==> config.mk <==
export PLATFORM = asap7
export DESIGN_NAME = gray_conv_arb
export DESIGN_NICKNAME = d
export VERILOG_FILES = /design/src/rtl/gray_pkg.sv /design/src/rtl/bin2gray.sv /design/src/rtl/gray_conv_arb.sv
export SDC_FILE = /design/constraint.sdc
export NUM_CORES = 1
export LEC_CHECK = 0
export BUFFER_PORTS_ARGS = -buffer_cell BUFx3_ASAP7_75t_R
export CORE_ASPECT_RATIO = 0.7
export CORE_MARGIN = 2
export CORE_UTILIZATION = 51
export CORNER = TC
export DETAILED_ROUTE_END_ITERATION = 6
export GPL_ROUTABILITY_DRIVEN = 1
export PLACE_DENSITY = 0.79
export SYNTH_ARGS = -nofsm -noshare
export SYNTH_HDL_FRONTEND = slang
export SYNTH_HIERARCHICAL = 1
export SYNTH_MINIMUM_KEEP_SIZE = 0
export SYNTH_SLANG_ARGS = --single-unit
export TNS_END_PERCENT = 30
==> constraint.sdc <==
# times in ps, capacitances in fF
create_clock -name clk -period 215 [get_ports clk]
set_input_delay 32.25 -clock clk [delete_from_list [all_inputs] [get_ports clk]]
set_output_delay 32.25 -clock clk [all_outputs]
set_load 1 [all_outputs]
==> src/rtl/gray_pkg.sv <==
// Shared slot-state encoding and default widths for the Gray converter/arbiter.
package gray_pkg;
  localparam int GRAY_W_DEF  = 4;
  localparam int GRAY_CW_DEF = 8;

  typedef enum logic {
    ST_EMPTY = 1'b0,
    ST_FULL  = 1'b1
  } slot_state_t;
endpackage

==> src/rtl/bin2gray.sv <==
// Binary to reflected Gray code; purely combinational, zero latency, no flow control.
module bin2gray #(
  parameter int W = 4
) (
  input  logic [W-1:0] i_bin,
  output logic [W-1:0] o_gray
);
  assign o_gray = i_bin ^ (i_bin >> 1);
endmodule

==> src/rtl/gray_conv_arb.sv <==
// Two-port round-robin arbiter feeding one Gray converter into a single-entry output slot.
// Result valid the cycle after accept; both readies drop while the slot is full and out_ready is low.
module gray_conv_arb
  import gray_pkg::*;
#(
  parameter int W  = GRAY_W_DEF,
  parameter int CW = GRAY_CW_DEF
) (
  input  logic          clk,
  input  logic          rst_n,
  input  logic          in0_valid,
  input  logic [W-1:0]  in0_data,
  output logic          in0_ready,
  input  logic          in1_valid,
  input  logic [W-1:0]  in1_data,
  output logic          in1_ready,
  output logic          out_valid,
  input  logic          out_ready,
  output logic [W-1:0]  out_gray,
  output logic          out_src,
  output logic [CW-1:0] xfer_cnt
);
  slot_state_t r_state;
  slot_state_t w_state_nxt;
  logic          r_last;
  logic [W-1:0]  r_gray;
  logic          r_src;
  logic [CW-1:0] r_cnt;

  logic          w_slot_free;
  logic          w_gnt0;
  logic          w_gnt1;
  logic          w_accept;
  logic [W-1:0]  w_bin;
  logic [W-1:0]  w_gray;

  assign w_slot_free = (r_state == ST_EMPTY) || out_ready;

  // r_last holds the most recently accepted port; on a tie the other one wins.
  assign w_gnt0 = in0_valid && (!in1_valid || r_last);
  assign w_gnt1 = in1_valid && (!in0_valid || !r_last);

  // rst_n gating keeps both readies low for the whole time reset is held.
  assign in0_ready = rst_n && w_slot_free && w_gnt0;
  assign in1_ready = rst_n && w_slot_free && w_gnt1;
  assign w_accept  = in0_ready || in1_ready;

  assign w_bin = w_gnt1 ? in1_data : in0_data;

  bin2gray #(.W(W)) u_bin2gray (
    .i_bin  (w_bin),
    .o_gray (w_gray)
  );

  always_ff @(posedge clk or negedge rst_n) begin
    if (!rst_n) begin
      r_state <= ST_EMPTY;
    end else begin
      r_state <= w_state_nxt;
    end
  end

  always_comb begin
    w_state_nxt = r_state;
    case (r_state)
      ST_EMPTY: if (w_accept) w_state_nxt = ST_FULL;
      ST_FULL:  if (out_ready && !w_accept) w_state_nxt = ST_EMPTY;
      default:  w_state_nxt = ST_EMPTY;
    endcase
  end

  always_ff @(posedge clk or negedge rst_n) begin
    if (!rst_n) begin
      r_last <= 1'b1;
      r_gray <= '0;
      r_src  <= 1'b0;
      r_cnt  <= '0;
    end else if (w_accept) begin
      r_last <= w_gnt1;
      r_gray <= w_gray;
      r_src  <= w_gnt1;
      r_cnt  <= r_cnt + CW'(1);
    end
  end

  assign out_valid = (r_state == ST_FULL);
  assign out_gray  = r_gray;
  assign out_src   = r_src;
  assign xfer_cnt  = r_cnt;
endmodule

==> metrics.md, run 1 <==
| Metric | Value |
|---|---|
| Wirelength per Cell | `1.61 um` |
| Post-route ant nets | `0` |
| Pin count of the biggest net entering global routing | `16` |
| Starting DRC count in detailed routing | `14` |
| R2r setup slk | `between 4 and 5 ps` |
| Final core occ | `0.774` |
| Buf/Inv on CP | `1` |
| Fmax | `between 4 and 5 GHz` |
| Num ports | `29` |
| Crit share post-route | `1.06` |
| Worst r2r src | `out_valid` |
| Maximum clock path buffer count | `2` |
| Final Hold Viols | `0` |
| Root Driver | `BUFx2` |
| RSZ-0062 raised after global routing | `true` |
| Synth warn | `33` |
| GPL Wtd Cong | `~0.50` |
| Pleak | `11.8 nW` |
| P&R area growth vs syn | `37.5%` |
| Status | `finished with violations` |
| Core Box Area | `22.0 um2` |
| Slowest CP cell | `DFFASRHQNx1` |
| Setup ws final | `-12.6 ps` |
| Die X | `9.90 um` |
| Crit Reg-Reg Endpoint | `out_gray[3]` |
| Worst rel slew slack | `0.856` |
| CP delay by family, top | `compound AO/OA/AOI/OAI gates` |
| Hold slack | `13.1 ps` |
| M2 WL | `between 80 and 90 um` |
| Final Skew | `2.84 ps` |
| R2R depth | `5` |
| PD cells | `about 22000 nW/um2` |
| CTS tree | `done` |
| Seq/Total Area, Yosys | `0.458` |
| Clock Sinks | `15` |
| CTS Buf Count | `3` |
| #FFs+latches synth | `15` |
| Yosys top cell by area | `DFFASRHQNx1` |
| Crit Path Max Fanout | `2` |
| Share of cells above drive strength 1 | `0.455` |
| Synth top area cells | `DFFASRHQNx1 46%, XNOR2x1 7.1%, AO21x1 6.3%` |
| Mapped Area | `12.4 um2` |
| Starting Density | `0.563` |
| Port bufs | `28` |
| Via count | `a little under 900` |
| CP endpoint kind | `primary output` |
| CP cell instances | `OA21x2 -> OA211x2 -> BUFx3` |
| Worst-path clk slew | `27 ps` |
| Flip-flop and latch area | `5.69 um2` |
| First-pass GRT wire length | `434 um` |
| Final setup viols | `2` |
| Hold Crit Depth | `3` |
| Post-synthesis cell type count | `25` |
| Worst slew pin tran | `between 40 and 50 ps` |
| M4 wire length | `between 20 and 30 um` |
| Minimum clock period after layout | `228 ps` |
| Max cap viols | `0` |
| Antenna cells | `0` |
| DR vias/cell | `5.50` |
| Final wirelength | `between 200 and 300 um` |
| GR Overflow Total | `0` |
| Multi-input logic area | `5.45 um2` |
| Number of global-route vias before repair | `893` |
| Syn Area/Cell | `0.149 um2` |
| Violated checks | `setup timing` |
| Post-DP HPWL | `~220 um` |
| Hold wc startpoint | `out_ready` |
| M3 routed WL | `~120 um` |
| Drt drc | `0` |
| Synth top area share | `0.458` |
| Later-pin clock latency in the skew report | `approximately 43 ps` |
| Critical path required time | `183 ps` |
| Global Route Usage Sum | `0.0422` |
| Worst Hold Class | `in -> reg` |
| Die area | `roughly 80 um2` |
| Layout fillers | `115` |
| Layout net count | `roughly 150` |
| Endpoint, Worst Hold | `out_valid` |
| VDD IR max | `between 10000 and 15000 uV` |
| Max-slew violations | `0` |
| Critical path's largest stage delay | `64 ps` |
| Post-Synthesis Cells | `83` |
| CTS H-tree depth | `1` |
| First-pass DRT Iterations | `2` |
| Vert. Die Dim | `8.13 um` |
| Site Rows | `14` |
| CP startpoint kind | `flip-flop` |
| Critical path arrival | `195 ps` |
| Worst setup path class | `reg -> out` |
[tightest hold or removal path, delay by kind of cell]
kind	cells	cell delay, ps
AOI/OAI and AO/OA	1	19
buffers and inverters	2	22
[cell usage in the layout (no fill, tap or decap), drive strengths merged]
cell type	instances
OA21	1
OA221	1
TIEHI	15
OAI21	1
BUF	42
AND3	3
AND4	1
XNOR2	6
NOR3	1
NAND2	1
XOR2	3
AND5	1
AOI21	3
OA211	5
INV	17
AO21	11
DFFASRHQN	15
NOR2	7
[through the flow]
step | TNS (ps) | worst slack (ps) | instances | area (um2) | power [mW]
after floorplan | 0 | 10.1 | 97 | 13.0 | 0.255
final | -17.8 | -12.6 | 162 | 17.1 | 0.377
after global placement | 0 | 11.1 | 154 | 16.3 | 0.329
after CTS | -20.0 | -13.7 | 161 | 16.9 | 0.379
after detailed placement | 0 | 9.03 | 154 | 16.3 | 0.331
after global routing | -27.5 | -17.4 | 162 | 17.1 | 0.394
[Yosys cell counts]
| library cell | number |
|---|---|
| AND3x1 | 2 |
| AND3x2 | 1 |
| AND4x2 | 1 |
| AND5x1 | 1 |
| AO21x1 | 9 |
| AO21x2 | 2 |
| AOI21x1 | 3 |
| BUFx2 | 2 |
| BUFx3 | 1 |
| BUFx6f | 2 |
| DFFASRHQNx1 | 15 |
| INVx1 | 14 |
| INVx2 | 3 |
| NAND2x1 | 1 |
| NOR2x1 | 6 |
| NOR2x2 | 1 |
| NOR3x1 | 1 |
| OA211x2 | 5 |
| OA21x2 | 1 |
| OA221x2 | 1 |
| OAI21x1 | 1 |
| TIEHIx1 | 1 |
| XNOR2x1 | 5 |
| XNOR2x2 | 1 |
| XOR2x1 | 3 |
[power breakdown]
group	switching, mW	internal [mW]	leakage (nW)
combinational	0.0823	0.101	8.83
sequential	0.0256	0.122	2.71
clock	0.0263	0.0189	0.273
total	0.134	0.243	11.8
[cell families (layout without fill, tap and decap cells)]
kind of cell	Yosys count	in the layout	synth area share
DFF	15	15	0.458
and+or+nand+nor	14	14	0.115
other	1	15	0.00353
xor gates and xnor gates	9	9	0.126
AOI/OAI and AO/OA	22	22	0.192
buffers and inverters	22	59	0.106
[layer usage]
layer | vias up | part of all wire | track usage
M7 | - | 0 | 0
M6 | 0 | 0 | 0
M5 | 0 | 0.084 | 0.0230
M4 | 22 | 0.11 | 0.0260
M3 | 73 | 0.47 | 0.0792
M2 | 458 | 0.33 | 0.0802
M1 | 338 | - | -
[how the worst max path moves through the flow]
stage / startpoint / to / slack [ps] / depth (start not counted)
floorplan: r_last / out_gray[2] / 10 / 5
global placement: r_last / out_gray[0] / 11 / 4
detailed placement: r_last / out_gray[1] / 9 / 4
CTS: out_valid / in1_ready / -14 / 3
global route: out_valid / in1_ready / -17 / 3
finish: out_valid / in1_ready / -13 / 3
[state kept, by name, indices dropped and copies added, names as in the netlist]
register,cells
out_valid,1
r_last,1
xfer_cnt,8
out_src,1
out_gray,4
[area by class of cell]
cell class              count  area share
flip-flops and latches     15       0.333
multi-input cells          45       0.320
repair buffers             38       0.197
well taps                  28      0.0479
inverters                  17      0.0462
tie cells                  15      0.0385
clock buffers               4      0.0171
[what timing repair did]
item / CTS / global route
hold buffers: 0 / 1
setup buffers: 3 / 0
gates cloned: 0 / 0
pin swaps: 2 / 2
resized for setup: 1 / 4
setup endpoints to repair: 2 / 6
hold endpoints to repair: 0 / 3
Power figures use the tool's default switching activity.
==> run 2: changes to the inputs <==
--- a/config.mk
+++ b/config.mk
@@ -6,7 +6,6 @@
 export NUM_CORES = 1
 export LEC_CHECK = 0
 export BUFFER_PORTS_ARGS = -buffer_cell BUFx3_ASAP7_75t_R
-export CORE_ASPECT_RATIO = 0.7
 export CORE_MARGIN = 2
 export CORE_UTILIZATION = 51
 export CORNER = TC
==> metrics.md, run 2 (synthesis results as in run 1) <==
| Metric | Value |
|---|---|
| Commonest non-fill, non-tap cell in the layout | `BUFx3` |
| Num ports | `29 (unchanged)` |
| Final setup viols | `3 (+1)` |
| Site Rows | `17 (+3)` |
| GR Overflow Total | `0 (unchanged)` |
| Number of global-route vias before repair | `844 (-5.5%)` |
| VDD IR max | `9310 uV (-18%)` |
| Commonest non-fill, non-tap cells in the layout | `36 x BUFx3, 15 x DFFASRHQNx1, 15 x TIEHIx1` |
| Top Metal Used | `M5` |
| R2r setup slk | `-0.8 ps (-5 ps)` |
| PD cells | `21800 nW/um2 (-1.4%)` |
| Port bufs | `28 (unchanged)` |
| GPL Wtd Cong | `0.520 (+4.5%)` |
| Pleak | `11.8 nW (-0.28%)` |
| Worst rel slew slack | `0.857 (+0.00133)` |
| Via count | `887 (-0.45%)` |
| First-pass GRT wire length | `423 um (-2.5%)` |
| P&R area growth vs syn | `38.8%` |
| Starting DRC count in detailed routing | `23 (+9)` |
| Critical path arrival | `197 ps (+2 ps)` |
| Later-pin clock latency in the skew report | `43 ps (about the same)` |
| Root Driver | `BUFx2` |
| Clock Sinks | `15 (unchanged)` |
| Max reg flops | `8 (unchanged)` |
| Final Hold Viols | `0 (unchanged)` |
| M4 wire length | `40 um (+38%)` |
| Violated checks | `setup timing` |
| Global Route Usage Sum | `0.0409 (-0.00129)` |
| Crit Path Max Fanout | `2 (unchanged)` |
| Worst Hold Class | `in -> async` |
| CTS H-tree depth | `1 (unchanged)` |
| Area after DPL | `16.5 um2 (+1.1%)` |
| Max-slew violations | `0 (unchanged)` |
| CP startpoint kind | `flip-flop` |
| Drt drc | `0 (unchanged)` |
| CTS Buf Count | `3 (unchanged)` |
| Maximum clock path buffer count | `2 (unchanged)` |
| Worst r2r src | `r_last` |
| Setup TNS Final | `-22.7 ps (-4.95 ps)` |
| Die area | `79.8 um2 (-0.79%)` |
| Final Skew | `3.70 ps (+0.859 ps)` |
| RSZ-0062 raised after global routing | `true` |
| Pin count of the biggest net entering global routing | `15 (-1)` |
| First-pass DRT Iterations | `2 (unchanged)` |
| Share of cells above drive strength 1 | `0.437 (-0.0182)` |
| Minimum clock period after layout | `229 ps (+1.74 ps)` |
| Worst slew pin tran | `45.6 ps (-0.426 ps)` |
| Crit Reg-Reg Endpoint | `out_gray[2]` |
| M2 WL | `93 um (+8.1%)` |
| Fmax | `4.36 GHz (-0.76%)` |
| Critical path's largest stage delay | `66 ps (+2 ps)` |
| Layout fillers | `121 (+5.2%)` |
| Die X | `8.93 um (-9.7%)` |
| Core Box Area | `22.3 um2 (+1.2%)` |
| Setup Slack @ Placement | `9.60 ps (+0.572 ps)` |
| Antenna cells | `0 (unchanged)` |
| Final wirelength | `248 um (-5.0%)` |
| R2R depth | `5 (unchanged)` |
| CTS tree | `done` |
| Max cap viols | `0 (unchanged)` |
| Final Instance Area | `17.2 um2 (+0.94%)` |
| Layout net count | `149 (+0.68%)` |
| Post-route ant nets | `0 (unchanged)` |
| Flip-flop and latch area | `5.69 um2 (unchanged)` |
| Worst-path clk slew | `28 ps (about the same)` |
| Post-DP HPWL | `210 um (-3.5%)` |
| Worst setup path class | `reg -> out` |
| Crit share post-route | `1.07 (+0.00809)` |
| Slowest CP cell | `DFFASRHQNx1` |
| DR vias/cell | `5.25 (-4.6%)` |
| CP cell instances | `OA21x2 -> OA211x2 -> BUFx3` |
| Multi-input logic area | `5.37 um2 (-1.6%)` |
| CP endpoint kind | `primary output` |
| Wirelength per Cell | `1.47 um (-8.9%)` |
| Critical path required time | `183 ps (about the same)` |
| Status | `finished with violations` |
| Starting Density | `0.556 (-0.00661)` |
| M3 routed WL | `104 um (-15%)` |
| Setup ws final | `-14.3 ps (-1.74 ps)` |
| Vert. Die Dim | `8.93 um (+9.9%)` |
[run 2: changes by cell type in the layout (fill, tap and decap cells not counted)]
cell,delta
BUFx2,+1
NOR2x2,-1
NOR2x1,+1
AO21x2,-2
AO21x1,+2
[run 2: what timing repair did]
item,in CTS,in global routing
hold buffers,2,0
pin swaps,3,1
endpoints found under the hold margin,1,0
gates resized for setup,2,0
setup buffers,3,0
endpoints found under the setup margin,2,7
[run 2: where the power goes]
part	internal, mW	switching [mW]
clock network	0.0190	0.0259
logic	0.101	0.0825
registers	0.122	0.0246
total	0.242	0.133
[run 2: worst max path at each step]
stage,start,end,slack [ps],cells past startpoint
floorplan,r_last,out_gray[2],10,5
global placement,r_last,out_gray[2],13,4
detailed placement,r_last,out_gray[2],10,4
CTS,out_valid,in1_ready,-14,3
global route,out_valid,in1_ready,-21,3
finish,out_valid,in1_ready,-14,3
[run 2: worst max-delay path: cells and delay by family, from the launching register on]
kind / cells / cell delay [ps]
buffers and inverters: 1 / 20
AO/OA/AOI/OAI: 2 / 68
flip-flops: 1 / 66
[run 2: layout make-up]
type,count,area share
tap,34,0.0576
sequential,15,0.330
timing repair buffer,39,0.200
tie,15,0.0381
inverter,17,0.0457
multi-input combinational,45,0.312
clock buffer,4,0.0169
[run 2: metrics by stage]
stage	util	hold WS [ps]	power, mW	std cells
after floorplan	-	5.58	0.255	97
after detailed placement	0.738	25.7	0.332	160
final	0.772	7.60	0.375	169
after global routing	0.772	6.89	0.392	169
after global placement	0.738	25.6	0.328	160
after CTS	0.772	7.84	0.379	169
[run 2: layer usage]
metal	GRT usage	vias up
M5	0.0199	0
M7	0	-
M3	0.0704	59
M2	0.0860	481
M1	-	340
M6	0	0
M4	0.0269	7
==> run 3: changes to the inputs <==
--- a/config.mk
+++ b/config.mk
@@ -11,6 +11,7 @@
 export CORNER = TC
 export DETAILED_ROUTE_END_ITERATION = 6
 export GPL_ROUTABILITY_DRIVEN = 1
+export GPL_TIMING_DRIVEN = 0
 export PLACE_DENSITY = 0.79
 export SYNTH_ARGS = -nofsm -noshare
 export SYNTH_HDL_FRONTEND = slang
==> metrics.md, run 3 (synthesis results as in run 1) <==
| Metric | Value |
|---|---|
| Status | `finished with violations` |
| Violated checks | `setup timing` |
| Max cap viols | `0 (unchanged)` |
| Final core occ | `0.789 (+0.0170)` |
| Starting Density | `0.556 (unchanged)` |
| Critical path required time | `183 ps (about the same)` |
| Maximum clock path buffer count | `2 (unchanged)` |
| GPL Wtd Cong | `0.520 (unchanged)` |
| Global Route Usage Sum | `0.0406 (-0.000346)` |
| Final non-filler cell total | `168 (-0.59%)` |
| Root Driver | `BUFx2` |
| CTS Buf Count | `3 (unchanged)` |
| CTS tree | `done` |
| Critical path arrival | `201 ps (+4 ps)` |
| Worst r2r src | `out_valid` |
| Area after DPL | `16.4 um2 (-0.53%)` |
| First-pass GRT wire length | `415 um (-1.9%)` |
| Final Hold Viols | `0 (unchanged)` |
| Clock Sinks | `15 (unchanged)` |
| Later-pin clock latency in the skew report | `44 ps (about the same)` |
| Final Instance Area | `17.6 um2 (+2.2%)` |
| Pin count of the biggest net entering global routing | `14 (-1)` |
| M4 wire length | `36 um (-10%)` |
| Die area | `79.8 um2 (unchanged)` |
| Via count | `842 (-5.1%)` |
| Post-route ant nets | `0 (unchanged)` |
| Setup Slack @ Placement | `2.70 ps (-6.90 ps)` |
| Minimum clock period after layout | `234 ps (+4.31 ps)` |
| P&R area growth vs syn | `41.8%` |
| Max reg flops | `8 (unchanged)` |
| Wirelength per Cell | `1.45 um (-1.4%)` |
| Setup TNS Final | `-36.1 ps (-13.4 ps)` |
| Drt drc | `0 (unchanged)` |
| R2R depth | `5 (unchanged)` |
| M3 routed WL | `105 um (+0.96%)` |
| Final wirelength | `243 um (-2.0%)` |
| Post-DP HPWL | `194 um (-7.6%)` |
| CP startpoint kind | `flip-flop` |
| Final setup viols | `2 (-1)` |
| CTS H-tree depth | `1 (unchanged)` |
| Setup ws final | `-18.6 ps (-4.31 ps)` |
| Core Box Area | `22.3 um2 (unchanged)` |
| M2 WL | `91 um (-2.2%)` |
| Worst Hold Class | `in -> async` |
| Max-slew violations | `0 (unchanged)` |
| Starting DRC count in detailed routing | `5 (-78%)` |
| Crit share post-route | `1.09 (+0.0200)` |
| Commonest non-fill, non-tap cells in the layout | `32 x BUFx3, 15 x DFFASRHQNx1, 15 x TIEHIx1` |
| Port bufs | `27 (-3.6%)` |
| DP Cell Count | `158 (-1.3%)` |
| Num ports | `29 (unchanged)` |
| Antenna cells | `0 (unchanged)` |
| Worst setup path class | `reg -> out` |
| Worst-path clk slew | `29 ps (about the same)` |
| Origin of the worst setup path | `out_valid` |
| Hold slack | `6.55 ps (-1.04 ps)` |
| Worst rel slew slack | `0.822 (-0.0355)` |
| RSZ-0062 raised after global routing | `true` |
| Share of cells above drive strength 1 | `0.463 (+0.0256)` |
| Commonest non-fill, non-tap cell in the layout | `BUFx3` |
| GR Overflow Total | `0 (unchanged)` |
| CP endpoint kind | `primary output` |
| Crit Path Max Fanout | `3 (+1)` |
| Top Metal Used | `M5` |
| Fmax | `4.28 GHz (-1.8%)` |
| Die X | `8.93 um (unchanged)` |
| Number of global-route vias before repair | `860 (+1.9%)` |
| Site Rows | `17 (unchanged)` |
| Final Skew | `3.78 ps (+0.0828 ps)` |
| Vert. Die Dim | `8.93 um (unchanged)` |
| First-pass DRT Iterations | `2 (unchanged)` |
| DR vias/cell | `5.01 (-4.5%)` |
| Pleak | `12.2 nW (+3.5%)` |
| Layout net count | `148 (-0.67%)` |
| Final Total Pwr | `0.382 mW (+1.9%)` |
| VDD IR max | `9870 uV (+6.1%)` |
| PD cells | `21700 nW/um2 (-0.27%)` |
| Worst slew pin tran | `57.0 ps (+11.4 ps)` |
-- run 3: cell type report --
cell class	instances	area [um2]
clock buffer	4	0.423
timing repair buffer	34	2.93
buffer	4	0.452
inverter	17	0.787
tie	15	0.656
tap	34	0.991
sequential	15	5.69
multi-input combinational	45	5.67
fill	104	4.71
-- run 3: layer usage --
metal / GRT usage / vias to the layer above
M2: 0.0802 / 446
M1: - / 340
M6: 0 / 0
M3: 0.0724 / 47
M4: 0.0269 / 9
M5: 0.0220 / 0
M7: 0 / -
-- run 3: what timing repair did --
| item | CTS | global route |
|---|---|---|
| endpoints found under the hold margin | 15 | 0 |
| pin swaps | 3 | 3 |
| gates resized for setup | 1 | 4 |
| setup buffers | 3 | 1 |
| hold buffers | 3 | 0 |
| setup endpoints to repair | 2 | 6 |
-- run 3: worst paths after layout --
kind	endpoint	slack [ps]
max reg2reg	out_gray[3]	4
max	in1_ready	-19
min	out_src	7
min in group clk	out_valid	9
min reg2reg	xfer_cnt[7]	58
max in group asynchronous	xfer_cnt[6]	152
-- run 3: worst max-delay path, stage by stage, from the launching register on --
cell and delay, ps:
DFFASRHQNx1 66, OA21x2 29, OA211x2 40, BUFx3 21
-- run 3: where the power goes --
part / internal [mW] / switching, mW / leakage (nW) / total, mW
sequential: 0.122 / 0.0309 / 2.71 / 0.153
clock: 0.0338 / 0.0276 / 0.512 / 0.0613
combinational: 0.0914 / 0.0761 / 8.97 / 0.168
